$ cat src/rtl/vram_addr_sequencer.sv
// Four-phase character-cycle sequencer for the VRAM address mux: drives select/enable,
// produces the video scan address and slots one CPU access per character cycle.
`timescale 1ns / 1ps
module vram_addr_sequencer #(
    parameter int unsigned ADDR_W     = 12,
    parameter int unsigned SCAN_START = 0,
    parameter int unsigned SCAN_LAST  = 2047
) (
    input  logic              clk,
    input  logic              rst,
    input  logic              ce,
    input  logic              cpu_req,
    input  logic              cpu_rnw,
    input  logic              scan_restart,
    output logic              nSELA,
    output logic              nG,
    output logic [ADDR_W-1:0] scan_addr,
    output logic              vid_latch,
    output logic              nWE,
    output logic              cpu_ack,
    output logic              cpu_wait
);

    localparam logic [ADDR_W-1:0] L_START = ADDR_W'(SCAN_START);
    localparam logic [ADDR_W-1:0] L_LAST  = ADDR_W'(SCAN_LAST);

    typedef enum logic [1:0] {
        VID_SETUP  = 2'd0,
        VID_LATCH  = 2'd1,
        CPU_SETUP  = 2'd2,
        CPU_ACCESS = 2'd3
    } state_t;

    state_t            r_state;
    state_t            w_state_next;
    logic              r_pend;
    logic              w_pend_next;
    logic              r_rnw;
    logic              w_rnw_next;
    logic              r_restart;
    logic              w_restart_next;
    logic [ADDR_W-1:0] r_scan;
    logic [ADDR_W-1:0] w_scan_next;
    logic              r_nsela;
    logic              r_ng;
    logic              r_vid_latch;
    logic              r_nwe;
    logic              r_ack;
    logic              w_update;
    logic              w_ack_next;

    always_comb begin
        w_state_next = r_state;
        if (ce) begin
            case (r_state)
                VID_SETUP:  w_state_next = VID_LATCH;
                VID_LATCH:  w_state_next = CPU_SETUP;
                CPU_SETUP:  w_state_next = CPU_ACCESS;
                CPU_ACCESS: w_state_next = VID_SETUP;
                default:    w_state_next = VID_SETUP;
            endcase
        end
    end

    // Scan address and CPU capture both happen as the mux leaves the video phase,
    // so the B inputs never change while they are selected.
    always_comb begin
        w_update       = ce && (r_state == VID_LATCH);
        w_ack_next     = ce && (r_state == CPU_ACCESS) && r_pend;
        w_pend_next    = r_pend;
        w_rnw_next     = r_rnw;
        w_restart_next = r_restart | scan_restart;
        w_scan_next    = r_scan;
        if (w_update) begin
            w_pend_next    = cpu_req;
            w_rnw_next     = cpu_rnw;
            w_restart_next = 1'b0;
            if (r_restart || scan_restart) begin
                w_scan_next = L_START;
            end else if (r_scan == L_LAST) begin
                w_scan_next = L_START;
            end else begin
                w_scan_next = r_scan + ADDR_W'(1);
            end
        end else if (ce && (r_state == CPU_ACCESS)) begin
            w_pend_next = 1'b0;
        end
    end

    always_ff @(posedge clk) begin
        if (rst) begin
            r_state     <= VID_SETUP;
            r_pend      <= 1'b0;
            r_rnw       <= 1'b1;
            r_restart   <= 1'b0;
            r_scan      <= L_START;
            r_nsela     <= 1'b1;
            r_ng        <= 1'b1;
            r_vid_latch <= 1'b0;
            r_nwe       <= 1'b1;
            r_ack       <= 1'b0;
        end else begin
            r_state     <= w_state_next;
            r_pend      <= w_pend_next;
            r_rnw       <= w_rnw_next;
            r_restart   <= w_restart_next;
            r_scan      <= w_scan_next;
            // Outputs are registered from the next state so they change glitch-free with it.
            r_nsela     <= (w_state_next == VID_SETUP) || (w_state_next == VID_LATCH);
            r_ng        <= 1'b0;
            r_vid_latch <= (w_state_next == VID_LATCH);
            r_nwe       <= ~((w_state_next == CPU_ACCESS) && w_pend_next && !w_rnw_next);
            r_ack       <= w_ack_next;
        end
    end

    assign nSELA     = r_nsela;
    assign nG        = r_ng;
    assign scan_addr = r_scan;
    assign vid_latch = r_vid_latch;
    assign nWE       = r_nwe;
    assign cpu_ack   = r_ack;
    assign cpu_wait  = cpu_req & ~r_ack;

endmodule

$ cat config.mk
export PLATFORM = asap7
export DESIGN_NAME = vram_addr_sequencer
export DESIGN_NICKNAME = d
export VERILOG_FILES = /design/src/rtl/vram_addr_sequencer.sv
export SDC_FILE = /design/constraint.sdc
export NUM_CORES = 1
export LEC_CHECK = 0
export BUFFER_PORTS_ARGS = -buffer_cell BUFx2_ASAP7_75t_R
export CORE_UTILIZATION = 30
export CORNER = BC
export DETAILED_ROUTE_END_ITERATION = 7
export GPL_ROUTABILITY_DRIVEN = 0
export SLEW_MARGIN = 10
export SYNTH_ARGS = -nofsm -noshare
export SYNTH_HDL_FRONTEND = slang
export SYNTH_SLANG_ARGS = --single-unit
$ cat constraint.sdc
# times in ps, capacitances in fF
create_clock -name clk -period 180 [get_ports clk]
set_input_delay 9 -clock clk [delete_from_list [all_inputs] [get_ports clk]]
set_output_delay 9 -clock clk [all_outputs]
set_load 1 [all_outputs]
# [After elaboration in Yosys (flattened, before gate mapping)]
# Index checks and enable logic that the tools add are counted.
[classes] addsub=1 n_eq_ne=6 mux=8 bitwise_logic=4 reduce_logical=11
[op_table] op="$mux 12" count=2
[op_table] op="$add 12x1->12 const B" count=1
[op_table] op="$eq 12x11->1 const B" count=1
[op_table] op="$pmux 2 s4" count=1
[op_table] op="$eq 2x2->1 const B" count=3
[op_table] op="$logic_and 1x1->1" count=5
[op_table] op="$eq 2x1->1 const B" count=2
[op_table] op="$logic_not 2->1" count=2
[op_table] op="$mux 1" count=4
[op_table] op="$logic_or 1x1->1" count=2
[op_table] op="$mux 2" count=1
[op_table] op="$not 1->1" count=2
[op_table] op="$reduce_or 2->1" count=1
[op_table] op="$and 1x1->1" count=1
[op_table] op="$logic_not 1->1" count=1
[op_table] op="$or 1x1->1" count=1
[totals] regBits=22 inputBits=6 out_inout_bits=18 elab_cells=40

# [Longest topological paths before layout]
# Gate-level depths: netlist of run 1.
[logic_depth] depth_word=7 depth_mapped=5

# [Least setup slack after synthesis of run 1]
# Ideal clock, no wire load.
[synth_timing] path_kind="reg-to-reg" startpoint="register r_scan[1], in the netlist scan_addr[1]" endpoint="register r_scan[9], in the netlist scan_addr[9]" setup_time_ps=15.2 arrival_time_ps=162.6 t_required_ps=164.8 path_slack_ps=2.2 path_stages_with_launch=6 n_path_buf=1 path_cell_list="DFFHQNx1 -> OR5x1 -> OR4x1 -> BUFx6f -> OAI21x1 -> OA211x2"
[synth_between] elab_chain_len=3
[synth_lines] element="from (decl)" line_no="42" source="logic [ADDR_W-1:0] r_scan;"
[synth_lines] element="from (signal assigned)" line_no="107" source="r_scan <= w_scan_next;"
[synth_lines] element="$add 12x1->12 or $eq 12x11->1 (tied branches)" line_no="83, 80"
[synth_lines] element="$mux 12 (*)" line_no="80" source="end else if (r_scan == L_LAST) begin"
[synth_lines] element="$mux 12 (*)" line_no="78" source="if (r_restart || scan_restart) begin"
# Mark *: on every way between the ends. The rest lies on a longest branch, timed or not.
# A chain may end at the register's enable or synchronous reset.

# [Final worst setup path of run 1]
[layout_timing] startpoint="register r_scan[1], in the netlist scan_addr[1]" endpoint="register r_scan[5], in the netlist scan_addr[5]"
# Same word-level chain as after synthesis.

==> metrics.txt, run 1 <==
DRT Pass-1 Iters 2; first-pass GRT wire length 394 um; largest net degree at the start of global routing 13; Worst R2R Path Depth 5; Hold Startpoint ce; Worst Setup Start Kind flop; Post-Syn Area 13.6 um2; # DRC 0; clock transition at the registers of the reported paths 26 ps; vias in the first global route 907; Core Box Area 43.4 um2; clk sink count 22; static leakage 11.2 nW; Slew HR 87.9%; Clk Latency, worst-skew pair 34 ps; final hold slack 6.98 ps; fin crit period 166 ps; crit path kind flop to flop; Die ar. 76.3 um2; status finished, final reports clean; Detailed Place HPWL 184 um; post-synthesis area per instance 0.128 um2; WL per Instance 1.23 um; TritonCTS Buffers 3; # setup viols final 0; R2R Setup Slk 14 ps; PortBufs 23; Reg-to-Reg Start scan_addr[1]$_SDFFE_PP0P_; CTS root buf BUFx2; Yosys cell types 21; CTS tree built; # IOs 24; endpoint class of the critical path flop; share of layout cells above drive strength 1 43.8%; Crit Path Max Fanout 12; # Post-CTS Setup Buffers 0; Rows 24; die height 8.73 um; synth top area cells DFFHQNx1 47%, INVx1 7.7%, OA211x2 5.1%; final core area utilization 41.2%; Worst Tran Pin Value 38.9 ps; Worst Path Required 208 ps; Power Dens Cells 16800 nW/um2; nets 152; post-route ant nets 0; DR iter-0 viols 19; RSZ-0062 raised after global routing false; MaxCap Viol Count 0; Worst VDD drop 2.73 mV; clock skew 1.99 ps; ANT cells 0; fin cells 192; Die Span X 8.73 um; placed cells 182; total track usage 4.05%; Initial Util 31.4%; Power Total 300 uW; Fmax 6.04 GHz; fin. max-slew vios 0; Crit Reg-Reg Endpoint scan_addr[5]$_SDFFE_PP0P_; WL final 236 um; crit path DAT 194 ps; Post-synth top flop DFFHQNx1; average via count per standard cell 5.20; fin crit share 92.0%; Syn Inst Count 106; post-synth top area cell DFFHQNx1; Hold Path End r_state[1]$_SDFF_PP0_; Syn Nets 112; setup TNS 0 ps; Area Overhead vs Synth 31.3%; register bit total from synthesis 22; Syn. warnings 1; share of flip-flops with an asynchronous set or reset 0%; vias 998; Fin. Hold Viols 0; Synth top area share 47.2%; register area share after synthesis 47.2%; most instantiated cells after synthesis 24 x INVx1, 22 x DFFHQNx1, 6 x AND2x2, 6 x OA211x2, 6 x OR2x2; clk buf depth 2; count leader, synth INVx1; hold path depth 4; Hold WC Path Type input port to flop; global route total overflow 0; H-Tree Depth 1
==> layer usage <==
metal / global-route usage, % / vias to the layer above / wire [um]
M7: 0 / - / 0
M6: 0 / 0 / 0
M5: 2.81 / 0 / 15
M4: 0.912 / 15 / 13
M3: 7.30 / 45 / 104
M2: 8.91 / 511 / 101
M1: - / 427 / -
==> critical path: stages (launching register included) <==
cell,delay (ps)
DFFHQNx1,41
OR5x1,34
OR4x1,29
BUFx6f,18
XNOR2x2,22
AND2x2,14
==> timing repair <==
action | CTS | global route
hold buffers | 6 | 1
setup endpoints to repair | 0 | 0
gates resized for setup | 0 | 0
hold endpoints to repair | 8 | 1
==> logic make-up (layout without fill, tap and decap cells) <==
kind of cell,Yosys count,in the layout,share of synthesized area [%]
simple gates,37,37,26.3
buf+inv,26,64,9.32
flops,22,22,47.2
compound gates,20,20,16.1
xor+xnor,1,1,1.18
==> per-stage QoR <==
stage | setup slack (ps) | area (um2)
2_1_floorplan | 2.23 | 13.6
3_3_place_gp | 14.8 | 17.1
3_5_place_dp | 12.5 | 17.1
4_1_cts | 14.2 | 17.8
5_1_grt | 10.6 | 17.9
6_report | 14.4 | 17.9
==> state kept, by name, summed over array words and instances, names as in the netlist <==
register	count
nSELA	1
nG	1
nWE	1
r_rnw	1
scan_addr	12
cpu_ack	1
r_restart	1
r_pend	1
r_state	2
vid_latch	1
==> worst max-delay path by stage <==
stage	to	cells after the start	start
after detailed placement	scan_addr[5]$_SDFFE_PP0P_	5	scan_addr[1]$_SDFFE_PP0P_
final	scan_addr[5]$_SDFFE_PP0P_	5	scan_addr[1]$_SDFFE_PP0P_
after global placement	scan_addr[5]$_SDFFE_PP0P_	5	scan_addr[1]$_SDFFE_PP0P_
after CTS	scan_addr[5]$_SDFFE_PP0P_	5	scan_addr[1]$_SDFFE_PP0P_
after global routing	scan_addr[5]$_SDFFE_PP0P_	5	scan_addr[1]$_SDFFE_PP0P_
after floorplan	scan_addr[9]$_SDFFE_PP0P_	5	scan_addr[1]$_SDFFE_PP0P_
==> where the power goes <==
part           leakage, nW  internal [mW]  switching, mW
logic                 7.58         0.0155         0.0152
clock network        0.130         0.0229         0.0544
registers             3.48          0.188        0.00359
==> layout make-up <==
class,count,area (um2)
Clock buffer,3,0.219
Fill cell,230,25.5
Inverter,24,1.05
Multi-Input combinational cell,58,5.92
Sequential cell,22,6.42
Tap cell,48,1.40
Timing Repair Buffer,37,2.86
==> cell usage in the layout, fill, tap and decap left out, drive strengths merged <==
cell,instances
AND2,6
AND3,5
AND5,1
AO21,3
AO32,1
AOI21,1
BUF,40
DFFHQN,22
INV,24
NAND2,5
NOR2,2
NOR3,2
OA21,4
OA211,6
OAI21,5
OR2,6
OR3,3
OR4,3
OR5,4
XNOR2,1
(Power assumes the default switching activity.)
==> run 2: changes to the inputs <==
- ABC_CLOCK_PERIOD_IN_PS: unset -> 180
- CELL_PAD_IN_SITES_DETAIL_PLACEMENT: unset -> 1
- CELL_PAD_IN_SITES_GLOBAL_PLACEMENT: unset -> 1
- PLACE_DENSITY: unset -> 0.67
==> metrics.txt, run 2 (synthesis gave the netlist of run 1 again) <==
Hold Path End r_state[1]$_SDFF_PP0_; crit path kind flop to flop; WL per Instance 1.31 um; die height 8.73 um; placed cells 183; fillers 292; DRT Pass-1 Iters 2; fin cells 194; fin crit share 92.0%; Die Span X 8.73 um; Worst R2R Path Depth 5; clock skew 2.74 ps; clk sink count 22; Crit Reg-Reg Endpoint scan_addr[5]$_SDFFE_PP0P_; Critical path buffers and inverters 1; Rows 24; Initial Util 31.4%; Worst VDD drop 3.23 mV; final hold slack 6.98 ps; fin. max-slew vios 0; area occupied by registers 6.42 um2; ANT cells 0; most common cell after layout, fill and taps aside BUFx2; Clk Latency, worst-skew pair 35 ps; CP cell instances OR5x1, OR4x1, BUFx6f, XNOR2x2, AND2x2; PortBufs 23; # Post-CTS Setup Buffers 0; setup TNS 0 ps; fin crit period 166 ps; delay of the slowest critical-path stage 42 ps; CTS tree built; largest net degree at the start of global routing 13; first-pass GRT wire length 428 um; Fin. Hold Viols 0; vias 1010; Crit Path Max Fanout 12; hold path depth 4; DR iter-0 viols 7; crit path DAT 194 ps; average via count per standard cell 5.21; RSZ-0062 raised after global routing false; post-route ant nets 0; nets 153; Detailed Place HPWL 202 um; global route total overflow 0; WL final 255 um; Power Dens Cells 17500 nW/um2; share of layout cells above drive strength 1 44.5%; endpoint class of the critical path flop; Die ar. 76.3 um2; family with the most delay on the worst path simple AND/OR/NAND/NOR gates; clk buf depth 2; static leakage 11.4 nW; area of the multi-input gates 5.92 um2; vias in the first global route 1012; Reg-to-Reg Start scan_addr[1]$_SDFFE_PP0P_; TritonCTS Buffers 3; MaxCap Viol Count 0; # DRC 0; status finished, final reports clean; # setup viols final 0; H-Tree Depth 1; Worst Tran Pin Value 39.6 ps; Hold Startpoint ce; Hold WC Path Type input port to flop; most frequent cells in the layout 33 x BUFx2, 24 x INVx1, 22 x DFFHQNx1; clock transition at the registers of the reported paths 28 ps; Core Box Area 43.4 um2; # IOs 24; total track usage 4.38%; Worst Setup Start Kind flop; Fmax 6.04 GHz; max reg flops 12; Worst Path Required 209 ps; CTS root buf BUFx2; Area Overhead vs Synth 32.8%; slowest stage cell, crit path DFFHQNx1; Slew HR 87.6%; R2R Setup Slk 14 ps
[run 2: changes by cell type in the layout (fill, tap and decap cells not counted), sizes merged]
cell,previous run,this run
BUF,40,42
[run 2: layer usage]
layer | vias to the layer above | GRT usage, % | part of all wire (%) | wire (um)
M1 | 430 | - | - | -
M2 | 533 | 9.17 | 42 | 107
M3 | 30 | 8.75 | 49 | 125
M6 | 0 | 0 | 0 | 0
M4 | 17 | 0.697 | 2.0 | 5
M7 | - | 0 | 0 | 0
M5 | 0 | 2.75 | 6.7 | 17
[run 2: final cells by class]
cell class              instances  share of cell area [%]
clock buffers                   4                    1.86
multi-input cells              58                    32.8
well taps                      48                    7.75
inverters                      24                    5.81
flip-flops and latches         22                    35.5
repair buffers                 38                    16.3
[run 2: worst min-delay path, delay by kind of cell]
kind                   cells  cell delay (ps)
buffers and inverters      2               23
AOI/OAI and AO/OA          2               22
[run 2: how the worst max path moves through the flow]
stage                         startpoint                        end  slack, ps  depth (start not counted)
6_report       scan_addr[1]$_SDFFE_PP0P_  scan_addr[5]$_SDFFE_PP0P_         14                          5
5_1_grt        scan_addr[1]$_SDFFE_PP0P_  scan_addr[5]$_SDFFE_PP0P_         11                          5
4_1_cts        scan_addr[1]$_SDFFE_PP0P_  scan_addr[5]$_SDFFE_PP0P_         15                          5
3_5_place_dp   scan_addr[1]$_SDFFE_PP0P_  scan_addr[5]$_SDFFE_PP0P_         13                          5
3_3_place_gp   scan_addr[1]$_SDFFE_PP0P_  scan_addr[5]$_SDFFE_PP0P_         15                          5
2_1_floorplan  scan_addr[1]$_SDFFE_PP0P_  scan_addr[9]$_SDFFE_PP0P_          2                          5
[run 2: power by group]
part / switching (mW) / leakage (nW) / internal (mW)
sequential: 0.00329 / 3.48 / 0.188
clock: 0.0570 / 0.217 / 0.0361
combinational: 0.0157 / 7.71 / 0.0161
total: 0.0761 / 11.4 / 0.241
[run 2: timing repair]
item,4_1_cts,5_1_grt
endpoints found under the hold margin,9,0
endpoints found under the setup margin,0,0
gates resized for setup,0,0
hold buffers,7,0
[run 2: stage by stage]
stage,util (%),power (mW),area (um2),worst slack (ps)
2_1_floorplan,-,0.217,13.6,2.23
4_1_cts,41.6,0.321,18.1,14.7
5_1_grt,41.6,0.326,18.1,11.1
6_report,41.6,0.317,18.1,14.4
3_3_place_gp,39.7,0.228,17.2,15.0
3_5_place_dp,39.7,0.228,17.2,12.6
==> run 3: changes to the inputs <==
- CORE_ASPECT_RATIO: unset -> 0.75
==> metrics.txt, run 3 (synthesis gave the netlist of run 1 again) <==
Fin. Hold Viols 0; fin. max-slew vios 0; M2 usage in global routing 9.60%; post-route ant nets 0; # IOs 24; most common cell after layout, fill and taps aside BUFx2; share of layout cells above drive strength 1 43.8%; fin cells 186; fin crit share 94.2%; PortBufs 23; crit path kind flop to flop; max reg flops 12; DR iter-0 viols 7; hold path depth 3; fin crit period 170 ps; H-Tree Depth 1; static leakage 11.3 nW; CTS tree built; Most Used Layer, Global Route M2; Reg-to-Reg Start scan_addr[1]$_SDFFE_PP0P_; Hold WC Path Type input port to flop; Clk Latency, worst-skew pair 34 ps; status finished, final reports clean; Worst Setup Start Kind flop; most frequent cells in the layout 32 x BUFx2, 24 x INVx1, 22 x DFFHQNx1; CP Launch Point scan_addr[1]$_SDFFE_PP0P_; nets 152; Crit Path Max Fanout 12; M4 Use GR 2.35%; WL per Instance 1.40 um; Worst Tran Pin Value 39.5 ps; endpoint class of the critical path flop; placed cells 177; setup TNS 0 ps; clk sink count 22; vias in the first global route 997; Area Overhead vs Synth 30.1%; Power Dens Cells 16800 nW/um2; R2R Setup Slk 10 ps; Power Total 298 uW; first-pass GRT wire length 433 um; Rows 21; # DRC 0; Hold Startpoint rst; Crit Reg-Reg Endpoint scan_addr[5]$_SDFFE_PP0P_; Die ar. 76.5 um2; Worst R2R Path Depth 5; CTS root buf BUFx2; die height 7.83 um; Detailed Place HPWL 205 um; MaxCap Viol Count 0; Worst Path Required 207 ps; RSZ-0062 raised after global routing false; clock skew 2.52 ps; Worst VDD drop 4.01 mV; clock transition at the registers of the reported paths 25 ps; Fmax 5.90 GHz; post-CTS sizing 0; Area after DPL 17.0 um2; largest net degree at the start of global routing 13; fillers 287; global route total overflow 0; M3 usage 8.50%; # setup viols final 0; WL final 260 um; Die Span X 9.78 um; Slew HR 87.6%; post-route cell area 17.7 um2; total track usage 4.43%; vias 996; average via count per standard cell 5.35; crit path DAT 197 ps; Initial Util 31.1%; Hold Path End r_rnw$_SDFF_PP1_; Core Box Area 43.8 um2; ANT cells 0; DRT Pass-1 Iters 2; TritonCTS Buffers 3; clk buf depth 2
==> run 3: metrics by stage <==
stage / util [%] / worst slack (ps) / hold slack, ps
2_1_floorplan: - / 2.23 / -0.198
3_3_place_gp: 38.9 / 15.1 / 17.6
3_5_place_dp: 38.9 / 11.0 / 17.6
4_1_cts: 40.3 / 12.3 / 0.263
5_1_grt: 40.4 / 8.23 / 1.02
6_report: 40.4 / 10.5 / 1.22
==> run 3: layer usage <==
metal  wire [um]  vias up
M1             -      427
M3           119       44
M4            18       15
M5            13        0
M2           109      510
M7             0        -
M6             0        0
==> run 3: how the worst max path moves through the flow <==
| stage | endpoint | slack (ps) | cells after the start |
|---|---|---|---|
| 2_1_floorplan | scan_addr[9]$_SDFFE_PP0P_ | 2 | 5 |
| 3_3_place_gp | scan_addr[5]$_SDFFE_PP0P_ | 15 | 5 |
| 3_5_place_dp | scan_addr[5]$_SDFFE_PP0P_ | 11 | 5 |
| 4_1_cts | scan_addr[5]$_SDFFE_PP0P_ | 12 | 5 |
| 5_1_grt | scan_addr[5]$_SDFFE_PP0P_ | 8 | 5 |
| 6_report | scan_addr[5]$_SDFFE_PP0P_ | 10 | 5 |
==> run 3: area by class of cell <==
class	instances	area, um2	area share, %
well taps	42	1.22	6.92
clock buffers	3	0.219	1.24
multi-input cells	58	5.92	33.4
repair buffers	37	2.87	16.2
inverters	24	1.05	5.93
flip-flops and latches	22	6.42	36.2
==> run 3: repair_timing <==
item,in CTS,in global routing
endpoints found under the setup margin,0,0
hold endpoints to repair,8,1
setup buffers,0,0
hold buffers,5,1
==> run 3: where the power goes <==
| part | internal (mW) | total, mW | switching (mW) | leakage (nW) |
|---|---|---|---|---|
| sequential | 0.188 | 0.192 | 0.00327 | 3.48 |
| clock | 0.0229 | 0.0749 | 0.0520 | 0.130 |
| combinational | 0.0157 | 0.0315 | 0.0157 | 7.66 |
==> run 3: critical path, cell delays in order, from the launching register on <==
cell	delay (ps)
DFFHQNx1	42
OR5x1	34
OR4x1	29
BUFx6f	18
XNOR2x2	23
AND2x2	14
